--- src/rtl/biker_spawn_scheduler.sv ---
// biker_spawn_scheduler
// Per-level sequencer for the biker FSM pool: enables the level's quota of
// bikers, releases them one at a time at a level-dependent interval, clears
// enables on hits and reports when every biker of the level is gone.
// Optional feature macro: SCHED_PAUSE_EN adds a pause input that freezes the
// release timer and holds off releases while hits keep being processed.
module biker_spawn_scheduler #(
    parameter int NUM_BIKERS          = 8,
    parameter int BASE_COUNT          = 2,
    parameter int SPAWN_INTERVAL_BASE = 20,
    parameter int INTERVAL_LEVEL_STEP = 1,
    parameter int MIN_INTERVAL        = 5
) (
    input  logic                  clk,
    input  logic                  resetN,
    input  logic                  startOfLevel,
    input  logic [3:0]            level,
    input  logic                  oneTensSec,
`ifdef SCHED_PAUSE_EN
    input  logic                  pause,
`endif
    input  logic [NUM_BIKERS-1:0] bikerHit,
    output logic [NUM_BIKERS-1:0] bikerEnabled,
    output logic [NUM_BIKERS-1:0] bikerStartMovement,
    output logic                  levelCleared,
    output logic [3:0]            aliveCount,
    output logic                  busy
);

    typedef enum logic [2:0] {
        IDLE    = 3'd0,
        ARM     = 3'd1,
        RELEASE = 3'd2,
        WAIT    = 3'd3,
        DRAIN   = 3'd4,
        DONE    = 3'd5
    } stateT;

    stateT                  state;
    stateT                  nextState;
    logic [3:0]             ptr;
    logic [3:0]             quota;
    logic [7:0]             interval;
    logic [7:0]             timer;
    logic [4:0]             quotaRaw;
    logic signed [9:0]      intervalRaw;
    logic [3:0]             newQuota;
    logic [7:0]             newInterval;
    logic [NUM_BIKERS-1:0]  enableMask;
    logic [3:0]             aliveNext;
    logic                   paused;
    logic                   tick;

`ifdef SCHED_PAUSE_EN
    assign paused = pause;
`else
    assign paused = 1'b0;
`endif

    assign tick = oneTensSec & ~paused;

    // Level-derived quota, interval and enable mask, latched on startOfLevel.
    always_comb begin
        quotaRaw    = 5'(BASE_COUNT) + {2'b00, level[3:1]};
        newQuota    = (quotaRaw > 5'(NUM_BIKERS)) ? 4'(NUM_BIKERS) : 4'(quotaRaw);
        // Signed so that high levels go negative before the floor is applied.
        intervalRaw = 10'(SPAWN_INTERVAL_BASE)
                    - $signed({6'd0, level}) * 10'(INTERVAL_LEVEL_STEP);
        newInterval = (intervalRaw < 10'(MIN_INTERVAL)) ? 8'(MIN_INTERVAL)
                                                        : 8'(intervalRaw);
        for (int i = 0; i < NUM_BIKERS; i++) begin
            enableMask[i] = (i < int'(newQuota));
        end
    end

    // Population count of the enable vector, registered into aliveCount.
    always_comb begin
        aliveNext = '0;
        for (int i = 0; i < NUM_BIKERS; i++) begin
            aliveNext = aliveNext + 4'(bikerEnabled[i]);
        end
    end

    // State register.
    always_ff @(posedge clk) begin
        if (!resetN) begin
            state <= IDLE;
        end else begin
            state <= nextState;
        end
    end

    // Next-state and state-decoded outputs.
    always_comb begin
        // NOTE: every output of this block gets a default first, so no path
        // through the case statement can leave one unassigned (no latches).
        nextState          = state;
        bikerStartMovement = '0;
        levelCleared       = 1'b0;
        busy               = 1'b0;
        case (state)
            IDLE: begin
                nextState = IDLE;
            end
            ARM: begin
                busy = 1'b1;
                if (!paused) begin
                    nextState = RELEASE;
                end
            end
            RELEASE: begin
                busy = 1'b1;
                // A hit or restart in the release cycle wins over the pulse.
                for (int i = 0; i < NUM_BIKERS; i++) begin
                    if (ptr == 4'(i) && bikerEnabled[i] && !bikerHit[i] && !startOfLevel) begin
                        bikerStartMovement[i] = 1'b1;
                    end
                end
                nextState = ((ptr + 4'd1) >= quota) ? DRAIN : WAIT;
            end
            WAIT: begin
                busy = 1'b1;
                if (tick && timer <= 8'd1) begin
                    nextState = RELEASE;
                end
            end
            DRAIN: begin
                busy = 1'b1;
                if (bikerEnabled == '0) begin
                    nextState = DONE;
                end
            end
            DONE: begin
                levelCleared = 1'b1;
                nextState    = IDLE;
            end
            default: begin
                nextState = IDLE;
            end
        endcase
        if (startOfLevel) begin
            nextState = ARM;
        end
    end

    // Enables, release pointer, interval timer and alive counter.
    always_ff @(posedge clk) begin
        // NOTE: sequential state uses non-blocking assignments so every
        // register here samples the pre-edge values of the others.
        if (!resetN) begin
            bikerEnabled <= '0;
            aliveCount   <= '0;
            ptr          <= '0;
            timer        <= '0;
            quota        <= '0;
            interval     <= '0;
        end else begin
            aliveCount <= aliveNext;
            if (startOfLevel) begin
                quota        <= newQuota;
                interval     <= newInterval;
                bikerEnabled <= enableMask;
                ptr          <= '0;
                timer        <= '0;
            end else begin
                if (state != IDLE) begin
                    bikerEnabled <= bikerEnabled & ~bikerHit;
                end
                if (state == RELEASE) begin
                    ptr   <= ptr + 4'd1;
                    timer <= interval;
                end else if (state == WAIT && tick) begin
                    timer <= timer - 8'd1;
                end
            end
        end
    end

endmodule

--- config.mk ---
export PLATFORM = ihp-sg13g2
export DESIGN_NAME = biker_spawn_scheduler
export DESIGN_NICKNAME = d
export VERILOG_FILES = /design/src/rtl/biker_spawn_scheduler.sv
export SDC_FILE = /design/constraint.sdc
export NUM_CORES = 1
export LEC_CHECK = 0
export BUFFER_PORTS_ARGS = -buffer_cell sg13g2_buf_2
export CORE_UTILIZATION = 30
export DETAILED_ROUTE_END_ITERATION = 8
export PLACE_DENSITY = 0.51
export SLEW_MARGIN = 15
export SYNTH_ARGS = -nofsm -noshare
export SYNTH_HDL_FRONTEND = slang
export SYNTH_SLANG_ARGS = --single-unit
--- constraint.sdc ---
create_clock -name clk -period 1.8 [get_ports clk]
set_input_delay 0.54 -clock clk [delete_from_list [all_inputs] [get_ports clk]]
set_output_delay 0.54 -clock clk [all_outputs]
set_load 0.03 [all_outputs]
* Yosys cells after proc, flatten, opt, wreduce, memory -nomap -nowiden
Cells that the tools add are included.
** Word-level totals
- Logic and storage cells :: 116
- Register bits :: 39
- Input bits :: 16
- Output and inout port bits :: 22
** Cells by class
- Equal/unequal tests :: 16
- Magnitude comparators :: 12
- Add/sub/neg operators :: 11
- Multiplexer cells :: 22
- Bitwise gates (word level) :: 3
- Reduce and logical (&&, ||, !) cells :: 44
** Operator list (count)
- $mux 8 :: 6
- $logic_and 1x1->1 :: 26
- $add 4x1->4 :: 4
- $eq 4x3->1 const B :: 4
- $lt 3x4->1 const A :: 4
- $pmux 3 s4 :: 1
- $mux 1 :: 11
- $logic_not 1->1 :: 9
- $mux 3 :: 3
- $and 8x8->8 :: 1
- $eq 4x2->1 const B :: 2
- $le 8x1->1 const B :: 1
- $logic_not 8->1 :: 1
- $lt 1x4->1 const A :: 2
- $lt 2x4->1 const A :: 2
- $not 8->8 :: 1
- $sub 8x1->8 const B :: 1
- $eq 3x2->1 const B :: 2
- $eq 3x3->1 const B :: 2
- $lt 6x4->1 const B :: 1
- $ne 3x3->1 const B :: 2
- $sub 5x4->6 const A :: 1
- $add 2x3->4 const A :: 1
- $add 3x1->4 :: 1
- other kinds (16) :: 19

* Depth between registers and ports, before layout
Gate-level depths: netlist of the first run.
- Depth after elaboration :: 7
- Depth in mapped cells :: 8

* Worst setup path after synthesis of the first run
OpenSTA, ideal clock, no wires.
- Kind :: input port to output port
- Start :: input startOfLevel
- End :: output bikerStartMovement[4]
- Path buffers :: 1
- Stages :: 4
- Setup slack :: -0.111 ns
- Data required time :: 1.260 ns
- Arrival time :: 1.371 ns
- Cell sequence :: buf_1 -> nor2_1 -> nand3_1 -> nor4_1
** On the way
- Longest elaborated chain between the ends :: 4
** RTL lines
- start, declared :: line 16 : input logic startOfLevel,
- $logic_not 1->1 :: line 115 : if (ptr == 4'(i) && bikerEnabled[i] && !bikerHit[i] && !startOfLevel) begin
- $logic_and 1x1->1 :: line 115
- $mux 1 :: line 115
- $mux 8 :: line 101 : case (state)
- end, declared :: line 24 : output logic [NUM_BIKERS-1:0] bikerStartMovement,
No other way between the ends.

* Worst setup path in the final report of the first run
Ends and elaborated chain as after synthesis.

==> flow_metrics.tcl, run 1 <==
set metrics [dict create \
    cp_slowest_stage_delay_ns 0.15 \
    drt_drc_violations_left 0 \
    timing_worst_slew_pin_value_ns 0.352 \
    antenna_cells_inserted 0 \
    yosysTopAreaCell "sg13g2_dfrbpq_1" \
    power.net_switching_mw 0.356 \
    core.rowCount 30 \
    htreeDepth 3 \
    final.setup_skew_ns 0.00563 \
    routabilityCongestion 0.517 \
    placement.io_buffers 37 \
    cts-buffers-inserted 9 \
    core_area_um2 13200 \
    seq_area_frac_synth_pct 43.1 \
    outcome "completed" \
    hold_class "register to register" \
    area.growth.synth_to_final_pct 20.8 \
    final_min_period_over_clock_period_pct 96.6 \
    crit_path_cell_trace "buf_2, nor2_1, nand3_1, buf_4, nor4_2, buf_2" \
    number_of_vias_after_detailed_routing 2105 \
    cts_num_sinks 36 \
    maxClockFrequency_mhz 575 \
    critPathTopFamily "buffers and inverters" \
    chip_height_um 152 \
    first_pass_iters 4 \
    post-synth-top-area-fraction_pct 43.1 \
    route.antenna.remaining_nets 0 \
    leak_pwr_nw 521 \
    min_period_ns 1.74 \
    cts_tree "built" \
    worst_setup_path_start_kind "input port" \
    layout.cell_area.non_filler_um2 4940 \
    mappedNetlistArea_um2 4090 \
    clk_latency_ns 0.23 \
    yosys-top-cells-area "sg13g2_dfrbpq_1, sg13g2_nor2_1, sg13g2_nor3_1" \
    timing.max_cap.violations 0 \
    drive_above_1_share_pct 14.5 \
    synthCells 287 \
    crit_path_top_delay_cell "sg13g2_buf_2" \
    routed_wire_length_per_instance_um 21.7 \
    largest_net_degree_at_the_start_of_global_routing 9 \
    finalWorstSetupSlack_ns 0.0607 \
    detail_route.iter0.violations 98 \
    number_of_standard_cells_in_the_layout_taps_in_and_fillers_out 385 \
    fill_cells 903 \
    p_sw_share_pct 20.2 \
    setup_tns_ns 0 \
    hold_path_startpoint "interval[0]" \
    final_hold_viol_count 0 \
    postRouteWirelength_mm 8.37 \
    grt_first_pass_wirelength_mm 13.7 \
    critical_path_required_ns 1.26 \
    final_cell_mix "sg13g2_nor2_1, sg13g2_buf_2, sg13g2_tiehi" \
    initial_core_util_pct 31.1 \
    pwr-share-clk_pct 21.6 \
    cp.arrival_ns 1.20 \
    internal_power_mw 1.41 \
    worst_r2r_endpoint "aliveCount[1]" \
    clockRootBuffer "sg13g2_buf_4" \
    total_power_mw 1.76 \
    timing.reg2reg.setup_slack_ns 0.31 \
    postSynthAreaPerCell_um2 14.3 \
    ys_ff_latch 36 \
    critPathBufInv 3 \
    die-width_um 152 \
    worst_setup_path_end_kind "output port" \
    p_per_area_nw_per_um2 357 \
    setup.worst_path.class "input port to output port" \
    whs_endpoint "interval[0]" \
    dpl_worst_slack_ns 0.0282 \
    drv_slew 0 \
    clockBufferDepth 2 \
    tap-cell-count 0 \
    worstHoldPathCells 2 \
    max-vdd-ir-drop_uv 3200 \
    routed_via_density 5.47 \
    top_level_i_o_count 38 \
    yosysUniqueCellTypes 29 \
    seq_power_share_pct 64.8 \
    fp.dieArea_um2 23000 \
    final_common_cell "sg13g2_nor2_1" \
    initial_antenna_violation_count 0 \
    layout.nets 399 \
    r2r_cells 7 \
    worst_path_most_repeated_cell "sg13g2_buf_2" \
    setup_repair_after_global_routing_missed_its_margin "true" \
    crit-reg2reg-launch "bikerEnabled[0]" \
    post-dp-hpwl_mm 6.67 \
    worst_setup_hold_path_clk_slew_ns 0.04 \
    place_inst 371 \
    drv_fanout 0 \
    ctsHoldBuffers 0 \
    worst_case_headroom_to_the_max_slew_limit_pct 86.0 \
    gr-total-overflow 0 \
    grt_pass1_vias 2244 \
    synthesis.yosys.warnings 1 \
    timing.final.setup_violations 0 \
    gr-usage-all-layers_pct 5.22 \
    dpl_cell_area_um2 4730 \
    comb_power_share_pct 13.5 \
    critical_path.max_fanout 4 \
]
timing repair:
item                       CTS  global route
gates cloned                 0             0
pin swaps                    0             1
setup endpoints to repair    7             8
setup buffers                0             1
gates resized for setup      1             6
worst max-delay path by stage:
stage                       startpoint                    end  slack (ns)  cells after the start
after floorplan           startOfLevel  bikerStartMovement[4]       -0.11                      4
after CTS                     state[2]  bikerStartMovement[4]       0.008                      6
after global routing          state[2]  bikerStartMovement[4]       -0.04                      6
after detailed placement  startOfLevel  bikerStartMovement[4]        0.03                      6
after global placement    startOfLevel  bikerStartMovement[5]        0.05                      6
final                     startOfLevel  bikerStartMovement[4]        0.06                      6
layer usage:
metal,up-vias,routed length (µm),GRT usage [%]
Metal5,-,5,0
Metal4,2,110,0
Metal3,23,3850,8.35
Metal2,927,4410,13.1
Metal1,1153,-,-
worst register-to-register path, stage by stage, from the launching register on:
cell and delay [ns]:
sg13g2_dfrbpq_1 0.21, sg13g2_xor2_1 0.17, sg13g2_xnor2_1 0.14, sg13g2_xor2_1 0.33
sg13g2_mux2_2 0.25, sg13g2_a221oi_1 0.11, sg13g2_xnor2_1 0.12, sg13g2_nor2_1 0.04
synth_stat cells:
cell / n
sg13g2_a21oi_1: 20
sg13g2_a221oi_1: 4
sg13g2_a22oi_1: 2
sg13g2_and2_1: 6
sg13g2_and3_1: 2
sg13g2_and4_1: 2
sg13g2_buf_1: 9
sg13g2_buf_16: 1
sg13g2_buf_2: 1
sg13g2_buf_4: 2
sg13g2_dfrbpq_1: 36
sg13g2_inv_1: 16
sg13g2_mux2_2: 1
sg13g2_nand2_1: 25
sg13g2_nand2b_1: 9
sg13g2_nand3_1: 10
sg13g2_nand3b_1: 3
sg13g2_nand4_1: 1
sg13g2_nor2_1: 47
sg13g2_nor2b_1: 11
sg13g2_nor3_1: 21
sg13g2_nor4_1: 11
sg13g2_o21ai_1: 21
sg13g2_or2_1: 2
sg13g2_or3_1: 1
sg13g2_or4_1: 1
sg13g2_tiehi: 1
sg13g2_xnor2_1: 11
sg13g2_xor2_1: 10
layout make-up:
| cell class | count | area [µm²] | area share (%) |
|---|---|---|---|
| multi-input combinational | 221 | 2140 | 43.4 |
| clock buffer | 9 | 131 | 2.64 |
| tie | 36 | 261 | 5.29 |
| sequential | 36 | 1770 | 35.7 |
| inverter | 16 | 87.1 | 1.76 |
| clock inverter | 4 | 21.8 | 0.441 |
| timing repair buffer | 63 | 533 | 10.8 |
logic make-up (layout without fill, tap and decap cells):
kind of cell | Yosys count | in the layout | synth area share, %
xor+xnor | 21 | 21 | 7.45
other cells | 1 | 36 | 0.177
mux | 1 | 1 | 0.488
flops | 36 | 36 | 43.1
compound gates | 47 | 47 | 11.0
buf+inv | 29 | 92 | 5.77
simple gates | 152 | 152 | 32.0
flip-flops by register name, indices dropped and copies added (netlist names):
name and flops:
ptr 4, bikerEnabled 8, timer 8, quota 4, state 3, aliveCount 4, interval 5
through the flow:
step | utilization (%) | hold WS, ns
finish | 37.5 | 0.306
global placement | 35.9 | 0.295
CTS | 37.1 | 0.315
detailed placement | 35.9 | 0.303
global route | 37.5 | 0.334
floorplan | - | 0.279
power groups by stage:
stage                     Clock [mW]  Sequential (mW)  Combinational (mW)
after global placement             0             1.16               0.236
after floorplan                    0             1.17               0.150
after detailed placement           0             1.16               0.238
final                          0.382             1.14               0.239
after CTS                      0.404             1.14               0.239
after global routing           0.439             1.15               0.269
(Power assumes the default switching activity.)
==> inputs of run 2 (changes only) <==
==> constraint.sdc (replaced) <==
create_clock -name clk -period 1.8 [get_ports clk]
set_input_delay 0.09 -clock clk [delete_from_list [all_inputs] [get_ports clk]]
set_output_delay 0.09 -clock clk [all_outputs]
set_load 0.03 [all_outputs]
==> flow_metrics.tcl, run 2 (same netlist as run 1, synthesis figures left out) <==
set metrics [dict create \
    crit_start "state[2]" \
    drv_fanout 0 \
    final_common_cell "sg13g2_nor2_1" \
    layout.nets 392 \
    antenna_cells_inserted 0 \
    clk_latency_ns 0.23 \
    top_level_i_o_count 38 \
    largest_net_degree_at_the_start_of_global_routing 9 \
    postLayoutCoreUtil_pct 36.6 \
    final_cell_mix "sg13g2_nor2_1, sg13g2_buf_2, sg13g2_dfrbpq_1, sg13g2_tiehi, sg13g2_nand2_1" \
    die-width_um 152 \
    htreeDepth 3 \
    first_pass_iters 4 \
    final.setup_skew_ns 0.00224 \
    drt_drc_violations_left 0 \
    setup_tns_ns 0 \
    drive_above_1_share_pct 12.4 \
    critical_path.max_fanout 7 \
    critical_path_required_ns 1.71 \
    worst_setup_path_start_kind "register" \
    post-dp-hpwl_mm 6.55 \
    leak_pwr_nw 526 \
    gr-usage-all-layers_pct 5.02 \
    p_per_area_nw_per_um2 364 \
    setup.worst_path.end "bikerStartMovement[7]" \
    cp_slowest_stage_delay_ns 0.28 \
    grt_first_pass_wirelength_mm 13.0 \
    timing_worst_slew_pin_value_ns 0.314 \
    r2r_cells 7 \
    final_min_period_over_clock_period_pct 89.7 \
    clockBufferDepth 2 \
    dr_wl_metal3_mm 3.67 \
    post_cts_resized 0 \
    cts-buffers-inserted 9 \
    number_of_standard_cells_in_the_layout_taps_in_and_fillers_out 378 \
    crit-reg2reg-launch "bikerEnabled[0]" \
    core_area_um2 13200 \
    setup.worst_path.class "register to output port" \
    worst_r2r_endpoint "aliveCount[1]" \
    grt_pass1_vias 2125 \
    gr-total-overflow 0 \
    outcome "completed" \
    drv_slew 0 \
    routed_wire_length_per_instance_um 21.6 \
    setup_repair_after_global_routing_missed_its_margin "false" \
    placement.io_buffers 37 \
    biggestRegsByFlops "bikerEnabled (8), timer (8), interval (5)" \
    postRouteWirelength_mm 8.17 \
    final_hold_viol_count 0 \
    min_period_ns 1.61 \
    initial_core_util_pct 31.1 \
    ctsHoldBuffers 0 \
    fp.dieArea_um2 23000 \
    routabilityCongestion 0.521 \
    tap-cell-count 0 \
    routed_via_density 5.44 \
    cts_num_sinks 36 \
    worst_setup_path_end_kind "output port" \
    detail_route.iter0.violations 112 \
    route.antenna.remaining_nets 0 \
    worst_case_headroom_to_the_max_slew_limit_pct 87.5 \
    metal4WireLength_um 124 \
    post-cts-setup-buffers 0 \
    cp.arrival_ns 1.52 \
    worst_setup_hold_path_clk_slew_ns 0.04 \
    wl_metal2_mm 4.36 \
    hold_class "input port to register" \
    initial_antenna_violation_count 0 \
    chip_height_um 152 \
    timing.reg2reg.setup_slack_ns 0.36 \
    fill_cells 915 \
    timing.final.setup_violations 0 \
    timing.max_cap.violations 0 \
    crit_path_top_delay_cell "sg13g2_nand3_1" \
    place_inst 365 \
    maxClockFrequency_mhz 620 \
    clockRootBuffer "sg13g2_buf_4" \
    max-vdd-ir-drop_uv 3150 \
    cts_tree "built" \
    number_of_vias_after_detailed_routing 2056 \
    area.growth.synth_to_final_pct 17.9 \
    core.rowCount 30 \
    crit_path_cell_trace "nand2b_1, nor2_1, nand3_1, nor4_1, buf_2" \
]
run 2: changes by cell type in the layout (fill, tap and decap cells not counted), sizes merged:
cell,delta
buf,-7
run 2: metrics by stage:
stage / cell area [µm²] / hold slack (ns) / setup slack [ns] / total power, mW
final: 4820 / 0.0409 / 0.186 / 1.76
after global routing: 4820 / 0.0257 / 0.0239 / 1.84
after CTS: 4820 / 0.0320 / 0.202 / 1.78
after detailed placement: 4670 / 0.283 / 0.368 / 1.39
after global placement: 4670 / 0.279 / 0.394 / 1.39
after floorplan: 4350 / 0.172 / 0.271 / 1.32
run 2: worst min path at each step:
stage | from | end | slack [ns] | depth (start not counted)
6_report | resetN | aliveCount[2] | 0.04 | 3
3_3_place_gp | resetN | aliveCount[2] | 0.28 | 3
4_1_cts | resetN | aliveCount[2] | 0.03 | 3
5_1_grt | resetN | state[0] | 0.03 | 2
3_5_place_dp | resetN | aliveCount[2] | 0.28 | 3
2_1_floorplan | resetN | aliveCount[2] | 0.17 | 2
run 2: power breakdown:
part	internal (mW)	switching, mW	total [mW]
combinational	0.0883	0.143	0.232
sequential	1.13	0.0161	1.14
clock	0.189	0.192	0.382
total	1.40	0.351	1.76
run 2: area by class of cell:
cell class,instances,area [µm²],share of cell area [%]
Tie cell,36,261,5.42
Clock buffer,9,131,2.71
Timing Repair Buffer,56,474,9.82
Multi-Input combinational cell,221,2080,43.2
Clock inverter,4,21.8,0.451
Sequential cell,36,1760,36.6
Inverter,16,87.1,1.81
run 2: layer usage:
metal	track usage [%]	share of wire, %
Metal2	12.6	53
Metal3	7.99	45
Metal4	0	1.5
Metal5	0	0.037
run 2: critical path: cells and delay by family (launching register included):
family	cells	cell delay, ns
buf+inv	1	0.18
flops	1	0.23
simple gates	4	0.88
